--- src/rtl/sensor_conditioner.sv ---
// Conditions the raw irrigation field inputs: 2-flop synchroniser, per-bit
// stable-count debouncer, post-reset warm-up qualifier and tank-level sanity flag.
module sensor_conditioner #(
    parameter int N_INPUTS        = 6,
    parameter int DEBOUNCE_CYCLES = 50000,
    parameter int CNT_W           = 16
) (
    input  logic                clock,
    input  logic                reset,
    input  logic [N_INPUTS-1:0] rawSensors,
    output logic [N_INPUTS-1:0] sensorsStable,
    output logic [N_INPUTS-1:0] changePulse,
    output logic                sensorsValid,
    output logic                levelInconsistent
);

    localparam logic [CNT_W-1:0] LAST_COUNT = CNT_W'(DEBOUNCE_CYCLES - 1);
    localparam logic [CNT_W-1:0] CNT_ONE    = CNT_W'(1);
    localparam logic [CNT_W-1:0] CNT_ZERO   = {CNT_W{1'b0}};
    localparam logic [N_INPUTS-1:0] BITS_ZERO = {N_INPUTS{1'b0}};

    typedef enum logic [0:0] {
        WARMUP = 1'b0,
        RUN    = 1'b1
    } state_t;

    // Tank levels must nest: high implies medium, medium implies low.
    function automatic logic levelCheck(input logic [2:0] levels);
        return (levels[2] & ~levels[1]) | (levels[1] & ~levels[0]);
    endfunction

    logic [N_INPUTS-1:0] sync1_r;
    logic [N_INPUTS-1:0] sync2_r;
    state_t              state_r;
    state_t              stateNext_s;
    logic [CNT_W-1:0]    warmCnt_r;
    logic [CNT_W-1:0]    warmCntNext_s;
    logic [CNT_W-1:0]    bitCnt_r     [N_INPUTS];
    logic [CNT_W-1:0]    bitCntNext_s [N_INPUTS];
    logic [N_INPUTS-1:0] stableNext_s;
    logic [N_INPUTS-1:0] pulseNext_s;
    logic                validNext_s;
    logic                inconsistentNext_s;
    logic                warmDone_s;

    assign warmDone_s = (warmCnt_r >= LAST_COUNT);

    // FSM state register.
    always_ff @(posedge clock) begin
        if (reset) begin
            state_r <= WARMUP;
        end else begin
            state_r <= stateNext_s;
        end
    end

    // FSM next-state logic; RUN is left only through reset.
    always_comb begin
        stateNext_s = state_r;
        case (state_r)
            WARMUP: begin
                if (warmDone_s) begin
                    stateNext_s = RUN;
                end else begin
                    stateNext_s = WARMUP;
                end
            end
            RUN:     stateNext_s = RUN;
            default: stateNext_s = WARMUP;
        endcase
    end

    // FSM output logic: next values for counters and the registered outputs.
    always_comb begin
        stableNext_s  = sensorsStable;
        pulseNext_s   = BITS_ZERO;
        validNext_s   = sensorsValid;
        warmCntNext_s = warmCnt_r;
        bitCntNext_s  = bitCnt_r;
        case (state_r)
            WARMUP: begin
                validNext_s  = 1'b0;
                stableNext_s = BITS_ZERO;
                if (warmDone_s) begin
                    // Initial load reflects the field silently: no change strobe.
                    stableNext_s = sync2_r;
                    validNext_s  = 1'b1;
                    for (int i = 0; i < N_INPUTS; i++) begin
                        bitCntNext_s[i] = CNT_ZERO;
                    end
                end else begin
                    warmCntNext_s = warmCnt_r + CNT_ONE;
                end
            end
            RUN: begin
                validNext_s = 1'b1;
                for (int i = 0; i < N_INPUTS; i++) begin
                    if (sync2_r[i] == sensorsStable[i]) begin
                        // Any agreeing cycle restarts the count, rejecting glitches.
                        bitCntNext_s[i] = CNT_ZERO;
                    end else if (bitCnt_r[i] >= LAST_COUNT) begin
                        stableNext_s[i] = sync2_r[i];
                        bitCntNext_s[i] = CNT_ZERO;
                        pulseNext_s[i]  = 1'b1;
                    end else begin
                        bitCntNext_s[i] = bitCnt_r[i] + CNT_ONE;
                    end
                end
            end
            default: begin
                stableNext_s  = BITS_ZERO;
                validNext_s   = 1'b0;
                warmCntNext_s = CNT_ZERO;
                for (int i = 0; i < N_INPUTS; i++) begin
                    bitCntNext_s[i] = CNT_ZERO;
                end
            end
        endcase
        if (validNext_s) begin
            inconsistentNext_s = levelCheck(stableNext_s[2:0]);
        end else begin
            inconsistentNext_s = 1'b0;
        end
    end

    // Synchroniser, counters and registered outputs.
    always_ff @(posedge clock) begin
        if (reset) begin
            sync1_r           <= BITS_ZERO;
            sync2_r           <= BITS_ZERO;
            warmCnt_r         <= CNT_ZERO;
            sensorsStable     <= BITS_ZERO;
            changePulse       <= BITS_ZERO;
            sensorsValid      <= 1'b0;
            levelInconsistent <= 1'b0;
            for (int i = 0; i < N_INPUTS; i++) begin
                bitCnt_r[i] <= CNT_ZERO;
            end
        end else begin
            sync1_r           <= rawSensors;
            sync2_r           <= sync1_r;
            warmCnt_r         <= warmCntNext_s;
            sensorsStable     <= stableNext_s;
            changePulse       <= pulseNext_s;
            sensorsValid      <= validNext_s;
            levelInconsistent <= inconsistentNext_s;
            for (int i = 0; i < N_INPUTS; i++) begin
                bitCnt_r[i] <= bitCntNext_s[i];
            end
        end
    end

endmodule

--- config.mk ---
export PLATFORM = ihp-sg13g2
export DESIGN_NAME = sensor_conditioner
export DESIGN_NICKNAME = d
export VERILOG_FILES = /design/src/rtl/sensor_conditioner.sv
export SDC_FILE = /design/constraint.sdc
export NUM_CORES = 1
export LEC_CHECK = 0
export ABC_AREA = 1
export BUFFER_PORTS_ARGS = -buffer_cell sg13g2_buf_2
export CORE_ASPECT_RATIO = 1.75
export CORE_MARGIN = 25
export CORE_UTILIZATION = 25
export CTS_BUF_LIST = sg13g2_buf_16
export CTS_CLUSTER_DIAMETER = 60
export DETAILED_ROUTE_END_ITERATION = 10
export PLACE_DENSITY = 0.46
export SYNTH_ARGS = -nofsm -noshare
export SYNTH_HDL_FRONTEND = slang
export SYNTH_SLANG_ARGS = --single-unit
--- constraint.sdc ---
create_clock -name clock -period 1.8 [get_ports clock]
set_input_delay 0.18 -clock clock [delete_from_list [all_inputs] [get_ports clock]]
set_output_delay 0.18 -clock clock [all_outputs]
set_load 0.05 [all_outputs]
# --- Word-level counts from Yosys, hierarchy flattened ---
# Index checks and enable logic that the tools add are counted.
totals:
  output_inout_bits: 14
  mem_count: 0
  rom_bits: 0
  mem_bits_rw: 0
  regBits: 138
  wordCells: 103
  latch_bits: 0
classes:
  div_mod_pow: 0
  n_mul: 0
  n_reduce_logical: 11
  n_eq_ne: 13
  bitwise_logic: 8
  n_lt_le_gt_ge: 7
  n_addsub: 7
  shifts: 0
  mux: 36
ops:
  columns: ["op", "count"]
  rows:
  - ["two-way mux 16 bit", 12]
  - ["case mux 96 bit (2 select lines)", 1]
  - ["adder 16 x 1 -> 16 bit, second input constant", 7]
  - ["greater-or-equal comparator 16 bit, second input constant", 7]
  - ["two-way mux 96 bit", 1]
  - ["two-way mux 1 bit", 19]
  - ["OR reduction 3 bit", 6]
  - ["case mux 6 bit (2 select lines)", 1]
  - ["inequality test 2 bit, second input constant", 4]
  - ["AND reduction 2 bit", 4]
  - ["equality test 1 bit", 6]
  - ["two-way mux 6 bit", 1]
  - ["inequality test 2 x 1 -> 1 bit, second input constant", 3]
  - ["inverter 1 bit", 5]
  - ["AND 1 bit", 2]
  - ["case mux 1 bit (2 select lines)", 1]
  - ["OR reduction 2 bit", 1]
  - ["OR 1 bit", 1]

# --- Depth between registers and ports, before layout ---
# Gate-level depths: netlist of run 1.
depth:
  depth_word: 7
  depth_mapped: 16

# --- Least setup slack after synthesis of run 1 ---
# No wires, ideal clock.
synth_timing:
  path_kind: "register -> register"
  startpoint: "reg warmCnt_r[0]"
  endpoint: "reg bitCnt_r[92] (netlist bit)"
  path_buffers: 3
  setup_ps: 118
  stages_incl_launch_ff: 16
  arrival_ps: 1131
  slack_ps: 551
  path_cell_list: "dfrbpq_1 nand2_2 inv_1 nand2_2 nand2_1 nand2_1 nand2_1 nand2_1 nand2_1 nand2_1 nand2_1 buf_4 buf_8 buf_2 a21o_1 and3_1"
synth_via:
  elab_chain_cells: 2
synth_rtl:
  columns: ["element", "line_no", "rtl"]
  rows:
  - ["start, declared", "36", "logic [CNT_W-1:0] warmCnt_r;"]
  - ["start signal, assigned", "142", "warmCnt_r <= warmCntNext_s;"]
  - ["greater-or-equal comparator 16 bit", "46", "assign warmDone_s = (warmCnt_r >= LAST_COUNT);"]
  - ["inequality test 2 bit (no source line)", null, null]
  - ["end signal, assigned by index", "148", "bitCnt_r[i] <= bitCntNext_s[i];"]
  - ["end, declared", "38", "logic [CNT_W-1:0] bitCnt_r [N_INPUTS];"]
# No other way between the ends.
# A chain may end at the register's enable or synchronous reset.

# --- Worst setup path after layout of run 1 ---
layout_timing:
  startpoint: "reg warmCnt_r[0]"
  endpoint: "reg warmCnt_r[3]"
layout_via:
  elab_chain_cells: 3
  word_cells_on_any_way: 4
  cone_classes: "add/sub: 1; order compare: 1; bitwise: 1; reduce/logical: 1"
layout_rtl:
  columns: ["element", "line_no"]
  rows:
  - ["greater-or-equal comparator 16 bit", "46"]
  - ["inverter 1 bit (no source line)", null]
  - ["AND reduction 2 bit (no source line)", null]
# Several ways; a longest one is shown, not always the timed one.

==> qor.csv, run 1 <==
metric,value,unit
status,finished with violations,
violations,max-fanout violations,
yosysUniqueCellTypes,29,
hold_path_class,in2reg,
ys_seq_elements,138,
max-vdd-ir-drop,10.3,mV
postCtsSetupBuffers,0,
fp.dieH,349,µm
synth_area,0.0127,mm²
crit_fanout,8,
critPathKind,reg2reg,
drc_errors,0,
crit_chain,"nand2_2, inv_1, nand2_2, nand2_1, nand2_1, nand2_1, nand2_1, nand2_1, nand2_1, nand2_1, buf_2, buf_1, nor2_1, and2_1, nor2_1, nor3_1",
clockBufferDepth,3,
coreArea,0.0501,mm²
ys.warnings.count,1,
slew_headroom,86.1,%
antenna-diode-count,0,
synthTopCellsByArea,"dfrbpq_1 53%, nor2_1 7.3%, nand2_1 7.1%, nor3_1 5.9%, inv_1 4.5%",
via_per_inst,5.14,
io_buffers,21,
design_area,0.0163,mm²
clk_pin_slew,0.02,ns
initial_core_util,25.4,%
io_pins,22,
holdWs,0.0450,ns
firstDrtPassIters,4,
h-tree-depth,5,
finalMaxSlewViolations,0,
drv_cap,0,
vias,5582,
synth_cells,852,
finalSetupViolCount,0,
worstSkewPairLatency,0.29,ns
crit_required,1.95,ns
grt_overflow,0,
metal3RoutedLength,8000,µm
wl_per_cell,20.6,µm
grt_pass1_vias,5666,
hpwl,17200,µm
critPathMaxStageDelay,0.18,ns
postRouteAntennaNets,0,
place_area,0.0140,mm²
cts_tree,done,
layout-drive-gt1-share,10.5,%
antenna_found_initial,0,
wl_metal2,14100,µm
endpoint_kind,register,
rsz0062_at_grt,false,
ys_seq_area_share,53.0,%
setup_slack,0.269,ns
num_tap_cells,0,
critical_path_arrival,1.68,ns
power.density,586,mW/mm²
final_cell_mix,"138 x dfrbpq_1, 138 x tiehi, 129 x nor2_1, 124 x nand2_1, 115 x inv_1",
period_share,85.1,%
drt_wl_total,22300,µm
grt_max_degree,17,
power_leakage,2.18,µW
first_iter_violations,238,
dieArea,0.0770,mm²
cts.sinks,138,
die_w,221,µm
rows,78,
finish.net_count,1086,
wl_metal4,221,µm
yosys.area.top_type,dfrbpq_1,
worst_slew_pin_slew,0.349,ns
cts_root_buf,buf_16,
path_common_cell,nand2_1,
min_period,1.53,ns
grt_util_all_layers,4.09,%
hold_viol,0,
cpMaxStageDelayCell,dfrbpq_1,
cts_buffers,49,
grt_pass1_wl,35900,µm
drv_fanout,1,
synthToLayoutAreaGrowth,28.1,%
finalSetupTns,0,ns
gp_congestion,0.460,
synth_top_cell_area_share,53.0,%
fin_skew,0.0118,ns
detailedPlace.worstSlack,0.251,ns
syn_area_per_cell,15.0,µm²
timing.fmax,0.653,GHz
startpoint_type,register,
[metrics by stage]
step,util (%),total power (µW),cells
CTS,32.6,9650,1085
global route,32.6,9830,1086
floorplan,-,4280,989
finish,32.6,9570,1086
global placement,28.0,4310,1026
detailed placement,28.0,4310,1026
[cells by family (layout without fill, tap and decap cells)]
logic type,after synthesis,in the layout,synth area share [%]
simple gates,479,479,31.9
flops,138,138,53.0
buf+inv,135,232,6.72
compound gates,81,81,6.23
xor+xnor,18,18,2.05
other cells,1,138,0.0569
[report_power, final]
part | switching (µW) | internal, µW | total [µW]
logic | 76.0 | 25.8 | 102
clock network | 1330 | 3950 | 5290
registers | 5.21 | 4180 | 4180
[cell type report]
class / count / area, µm²
inverter: 107 / 586
fill: 3354 / 33800
sequential: 138 / 6760
clock buffer: 49 / 2220
clock inverter: 10 / 54.4
timing repair buffer: 66 / 584
tie: 138 / 1000
multi-input combinational: 578 / 5120
[path summary, 6_finish.rpt]
| check | start | endpoint | slack [ns] | cells past startpoint |
|---|---|---|---|---|
| hold / removal | rawSensors[2] | sync1_r[2] | 0.04 | 2 |
| setup reg to reg | warmCnt_r[0] | warmCnt_r[3] | 0.27 | 16 |
| setup / recovery | warmCnt_r[0] | warmCnt_r[3] | 0.27 | 16 |
| hold reg to reg | sync1_r[4] | sync2_r[4] | 0.26 | 1 |
[registers in the layout, indices dropped and copies added (netlist names)]
register / count
changePulse: 6
sensorsValid: 1
levelInconsistent: 1
sensorsStable: 6
sync2_r: 6
sync1_r: 6
bitCnt_r: 96
warmCnt_r: 16
[routing by layer]
metal | vias up | GRT usage [%] | part of all wire, %
Metal1 | 3207 | - | -
Metal2 | 2325 | 11.5 | 63
Metal3 | 50 | 5.49 | 36
Metal4 | 0 | 0 | 0.99
Metal5 | - | 0 | 0
[critical path: cells and delay by family, from the launching register on]
kind | cells | cell delay [ns]
buffers and inverters | 3 | 0.33
DFF | 1 | 0.18
and+or+nand+nor | 13 | 0.89
[synthesized netlist by cell type]
master and number:
nor2b_1 31, xor2_1 6, xnor2_1 12, a21o_1 4, nor4_1 18, nand3_1 28, a21oi_2 3, nand2_1 124
dfrbpq_1 138, nor2_2 7, nand4_1 13, and3_1 5, nor2_1 129, inv_1 105, buf_1 11, nor3_1 83
o21ai_1 19, nand2b_1 13, nor3_2 9, nor2b_2 3, a22oi_1 16, a21oi_1 39, buf_4 4, and2_1 6
inv_2 2, nand2_2 10, buf_8 1, tiehi 1, buf_2 12
[what timing repair did]
action                    CTS  global route
hold buffers                0             1
hold endpoints to repair    0             1
gates resized for setup     0             0
Note: power is estimated with default switching activity, not from simulation.
==> run 2: changes to the inputs <==
Settings changed: PLACE_DENSITY 0.46 to 0.48.
Clock period 1.8 ns to 1.34 ns, I/O delays scaled along.
==> qor.csv, run 2 (synthesis gave the netlist of run 1 again) <==
metric,value,unit,change
status,finished with violations,,
violations,"max-fanout violations, negative setup slack",,
hold_viol,0,,unchanged
timing.fmax,0.741,GHz,+13%
path_common_cell,nand2_2,,
drc_errors,0,,unchanged
cts.sinks,138,,unchanged
via_per_inst,4.93,,-4.1%
rsz0062_at_grt,true,,
switchingPower,1950,µW,+38%
fin_skew,0.00997,ns,-0.00184 ns
grt_pass1_wl,38100,µm,+6.2%
largest_register_ffs,96,,unchanged
crit_chain,"nand2_2, inv_1, nand2_2, nand2_2, nand2_2, nand2_2, nand2_2, nand2_2, a21oi_2, buf_8, o21ai_1, buf_4, nor3_2",,
p_sw_share,15.1,%,+0.28 points
min_period,1.35,ns,-0.181 ns
fp.dieH,349,µm,unchanged
reg2reg_slack,-0.01,ns,-0.28 ns
period_share,101,%,+16 points
postRouteAntennaNets,0,,unchanged
power.density,711,mW/mm²,+21%
r2r-start,warmCnt_r[1],,
initial_core_util,25.4,%,unchanged
io_buffers,21,,unchanged
worstHoldStart,reset,,
p_comb_share,1.4,%,+0.3 points
grt_max_degree,17,,unchanged
grt_overflow,0,,unchanged
final_cell_mix,"143 x buf_1, 138 x tiehi, 128 x dfrbpq_1, 115 x nor2_1, 112 x inv_1",,
coreArea,0.0501,mm²,unchanged
startpoint_type,register,,
timing.rr.end,bitCnt_r[66],,
p_clk_share,55.2,%,about the same
antenna-diode-count,0,,unchanged
num_tap_cells,0,,unchanged
die_w,221,µm,unchanged
clk_pin_slew,0.02,ns,about the same
layout-drive-gt1-share,19.5,%,+9.0 points
firstDrtPassIters,4,,unchanged
holdWs,0.169,ns,+0.124 ns
register_area,0.00678,mm²,+0.27%
grt_pass1_vias,6101,,+7.7%
grt_util_all_layers,4.30,%,+0.21 points
finalMaxSlewViolations,0,,unchanged
max-vdd-ir-drop,21.9,mV,+110%
synthToLayoutAreaGrowth,42.7,%,
cpMaxStageDelayCell,buf_4,,
rows,78,,unchanged
h-tree-depth,5,,unchanged
clockBufferDepth,3,,unchanged
cp.buffers_inverters,3,,unchanged
min_path_cells,3,,+1
cts_tree,done,,
slew_headroom,89.8,%,+3.7 points
layout_commonest_cell,buf_1,,
p_int,11000,µW,+35%
whs_endpoint,sensorsValid,,
worst_slew_pin_slew,0.256,ns,-0.0927 ns
worstSkewPairLatency,0.29,ns,about the same
drv_cap,0,,unchanged
gp_congestion,0.459,,-0.20%
finalSetupViolCount,8,,+8
cts_root_buf,buf_16,,
top_register,bitCnt_r,,
stdcell_count,1231,,+13%
crit_fanout,8,,unchanged
critical_path_arrival,1.52,ns,-0.16 ns
antenna_found_initial,0,,unchanged
hpwl,17500,µm,+2.0%
drv_fanout,1,,unchanged
r2r_cells,13,,-3
setup_slack,-0.0103,ns,-0.279 ns
seqPwrFrac,43.4,%,-0.3 points
power_leakage,2.08,µW,-4.4%
io_pins,22,,unchanged
critPathMaxStageDelay,0.20,ns,+0.02 ns
finish.net_count,1231,,+13%
wl_per_cell,19.2,µm,-6.5%
hold_path_class,in2reg,,
crit_family,buffers and inverters,,
cts_buffers,49,,unchanged
fill_cells,3291,,-1.9%
reg.largest.list,"bitCnt_r x96, warmCnt_r x16",,
drt_wl_total,23700,µm,+6.0%
critPathKind,reg2reg,,
first_iter_violations,231,,-2.9%
vias,6065,,+8.7%
dieArea,0.0770,mm²,unchanged
dp.cells,1125,,+9.6%
multiInputGateArea,0.00556,mm²,+8.5%
endpoint_kind,register,,
crit_required,1.51,ns,-0.44 ns
## run 2: cell types whose count changed in the layout (fill, tap and decap cells not counted), moves of 3 or more
| cell | before | now |
|---|---|---|
| inv_1 | 115 | 112 |
| nand2_1 | 124 | 96 |
| buf_4 | 2 | 8 |
| nand2_2 | 10 | 38 |
| dlygate4sd3_1 | 1 | 6 |
| buf_8 | 2 | 16 |
| nor3_2 | 9 | 42 |
| nor2_2 | 7 | 21 |
| dfrbpq_1 | 138 | 128 |
| dfrbpq_2 | 0 | 10 |
| buf_2 | 27 | 38 |
| buf_1 | 34 | 143 |
| nor2_1 | 129 | 115 |
| nor3_1 | 83 | 50 |
## run 2: layer usage
metal	vias up	wire, µm	global-route usage, %
Metal5	-	0	0
Metal4	0	327	0.0679
Metal3	56	7790	5.51
Metal2	2516	15600	12.3
Metal1	3493	-	-
## run 2: final cells by class
cell class	count	share of cell area, %
repair buffers	211	10.9
tie cells	138	5.51
flip-flops and latches	138	37.3
clock buffers	49	12.2
clock inverters	10	0.299
inverters	107	3.27
multi-input cells	578	30.6
## run 2: power groups by stage
| stage | Clock [µW] | Combinational (µW) | Sequential [µW] |
|---|---|---|---|
| after global routing | 7460 | 205 | 5620 |
| after floorplan | 0 | 96.7 | 5650 |
| after detailed placement | 0 | 151 | 5660 |
| after CTS | 7250 | 163 | 5620 |
| final | 7140 | 178 | 5620 |
| after global placement | 0 | 152 | 5660 |
## run 2: worst min-delay path, delay by kind of cell
kind | cells | cell delay, ns
buffers and inverters | 2 | 0.20
AND/OR/NAND/NOR | 1 | 0.08
## run 2: worst max-delay path by stage
stage                              end  slack (ns)    startpoint  cells after the start
after floorplan           bitCnt_r[92]        0.09  warmCnt_r[0]                     15
after global placement    bitCnt_r[56]       -0.08  warmCnt_r[3]                     16
after detailed placement  bitCnt_r[56]       -0.10  warmCnt_r[3]                     16
after CTS                 bitCnt_r[78]      -0.002  warmCnt_r[2]                     13
after global routing      bitCnt_r[76]       -0.10  warmCnt_r[2]                     13
final                     bitCnt_r[66]       -0.01  warmCnt_r[1]                     13
## run 2: metrics by stage
stage          total power [µW]  instance area [µm²]  setup WS [ns]  TNS [ns]  util [%]
3_3_place_gp               5810                14900        -0.0761     -1.75      29.7
6_report                  12900                18200        -0.0103   -0.0609      36.3
5_1_grt                   13300                18200         -0.101     -4.93      36.3
3_5_place_dp               5810                14900         -0.101     -2.61      29.7
2_1_floorplan              5750                13700         0.0909         0         -
4_1_cts                   13000                17500       -0.00214  -0.00214      35.0
## run 2: timing repair
item                                    in CTS  in global routing
endpoints found under the hold margin        5                  1
cloned                                       0                  0
resized for setup                           30                 95
endpoints found under the setup margin      87                112
hold buffers                                 5                  1
pin swaps                                    7                 29
setup buffers                               18                 27
==> run 3: changes to the inputs <==
Settings changed: PLACE_DENSITY 0.48 to 0.46.
Clock period 1.34 ns to 1.75 ns, I/O delays scaled along.
==> qor.csv, run 3 (synthesis gave the netlist of run 1 again) <==
metric,value,unit,change
hold_viol,0,,unchanged
r2r-start,bitCnt_r[48],,
slew_headroom,87.3,%,-2.5 points
rsz0062_at_grt,false,,
max-vdd-ir-drop,15.4,mV,-30%
critPathMaxStageDelay,0.20,ns,about the same
drc_errors,0,,unchanged
cts.sinks,138,,unchanged
p_sw_share,14.8,%,-0.23 points
startpoint,bitCnt_r[48],,
cts_root_buf,buf_16,,
cts_buffers,49,,unchanged
rows,78,,unchanged
initial_core_util,25.4,%,unchanged
via_per_inst,5.13,,+4.2%
reg.largest.list,"bitCnt_r x96, warmCnt_r x16",,
crit_required,1.91,ns,+0.40 ns
grt_pass1_wl,35900,µm,-5.9%
violations,max-fanout violations,,
h-tree-depth,5,,unchanged
antenna-diode-count,0,,unchanged
fill_cells,3343,,+1.6%
grt_overflow,0,,unchanged
min_period,1.56,ns,+0.207 ns
coreArea,0.0501,mm²,unchanged
die_w,221,µm,unchanged
grt_util_all_layers,4.06,%,-0.24 points
fp.dieH,349,µm,unchanged
power.density,601,mW/mm²,-15%
power_leakage,2.18,µW,+4.5%
dieArea,0.0770,mm²,unchanged
gp_congestion,0.460,,+0.22%
finalSetupViolCount,0,,-8
postRouteAntennaNets,0,,unchanged
antenna_found_initial,0,,unchanged
first_iter_violations,244,,+5.6%
worst_slew_pin_slew,0.319,ns,+0.0629 ns
finalSetupTns,0,ns,+0.0609 ns
endpoint_kind,register,,
finalMaxSlewViolations,0,,unchanged
p_clk_share,55.3,%,about the same
wl_per_cell,20.1,µm,+4.2%
cts_tree,done,,
register_area,0.00676,mm²,-0.27%
p_comb_share,1.1,%,-0.3 points
switchingPower,1460,µW,-25%
layout-drive-gt1-share,11.0,%,-8.5 points
crit_chain,"nand2_2, nor2b_2, nand2_1, nand2_1, nand2_1, nand2_1, nand2_1, nand2_1, nand2_1, nand2_1, nand2_1, nand2_1, buf_2, nor3_1",,
io_pins,22,,unchanged
vias,5599,,-7.7%
clk_pin_slew,0.02,ns,about the same
synthToLayoutAreaGrowth,28.5,%,
p_int,8390,µW,-24%
seqPwrFrac,43.7,%,+0.3 points
timing.fmax,0.642,GHz,-13%
final_cell_mix,"138 x dfrbpq_1, 138 x tiehi, 129 x nor2_1, 124 x nand2_1, 115 x inv_1",,
crit_fanout,7,,-1
io_buffers,21,,unchanged
multiInputGateArea,0.00512,mm²,-7.9%
status,finished with violations,,
critPathKind,reg2reg,,
largest_register_ffs,96,,unchanged
top_register,bitCnt_r,,
worstSkewPairLatency,0.29,ns,about the same
critical_path_arrival,1.71,ns,+0.19 ns
grt_max_degree,17,,unchanged
hpwl,16700,µm,-4.6%
num_tap_cells,0,,unchanged
grt_pass1_vias,5781,,-5.2%
drv_cap,0,,unchanged
hold_path_class,in2reg,,
worstHoldStart,rawSensors[0],,
startpoint_type,register,,
drt_wl_total,21900,µm,-7.7%
fin_skew,0.0115,ns,+0.00155 ns
cpMaxStageDelayCell,nand2_1,,
path_common_cell,nand2_1,,
clockBufferDepth,3,,unchanged
firstDrtPassIters,5,,+1
finish.net_count,1091,,-11%
period_share,89.0,%,-12 points
post-route-util,32.7,%,-3.6 points
drv_fanout,1,,unchanged
run 3: through the flow:
stage | instances | cell area [µm²] | power, µW | hold slack [ns] | setup WS, ns
finish | 1091 | 16400 | 9850 | 0.0386 | 0.193
global route | 1091 | 16400 | 10100 | 0.00255 | 0.0132
CTS | 1088 | 16300 | 9950 | 0.00795 | 0.162
detailed placement | 1029 | 14100 | 4430 | 0.251 | 0.165
global placement | 1029 | 14100 | 4430 | 0.253 | 0.130
floorplan | 989 | 13700 | 4400 | 0.246 | 0.501
run 3: layout make-up:
cell class              instances  share of cell area, %
multi-input cells             578                   31.3
repair buffers                 71                   3.88
clock inverters                10                  0.332
clock buffers                  49                   13.6
inverters                     107                   3.58
tie cells                     138                   6.11
flip-flops and latches        138                   41.3
run 3: path summary, 6_finish.rpt:
path | slack [ns] | to | depth (start not counted)
max reg2reg | 0.19 | bitCnt_r[56] | 14
min | 0.04 | sync1_r[0] | 2
max | 0.19 | bitCnt_r[56] | 14
min reg2reg | 0.25 | sync2_r[1] | 1
run 3: routing by layer:
layer / vias to the layer above / GRT usage, % / wire [µm]
Metal1: 3220 / - / -
Metal2: 2331 / 11.3 / 13600
Metal3: 46 / 5.56 / 7840
Metal4: 2 / 0 / 384
Metal5: - / 0 / 5
run 3: critical path, delay by kind of cell (launching register included):
kind | cells | cell delay, ns
AND/OR/NAND/NOR | 13 | 1.08
flip-flops | 1 | 0.19
buffers and inverters | 1 | 0.16
run 3: timing repair:
action	4_1_cts	5_1_grt
gates resized for setup	0	0
hold buffers	0	3
setup buffers	0	0
endpoints found under the hold margin	0	3
run 3: power groups by stage:
stage	registers, µW	clock network, µW	logic [µW]
floorplan	4330	0	74.0
global placement	4330	0	102
detailed placement	4330	0	101
CTS	4300	5540	101
global route	4300	5700	124
finish	4300	5450	105
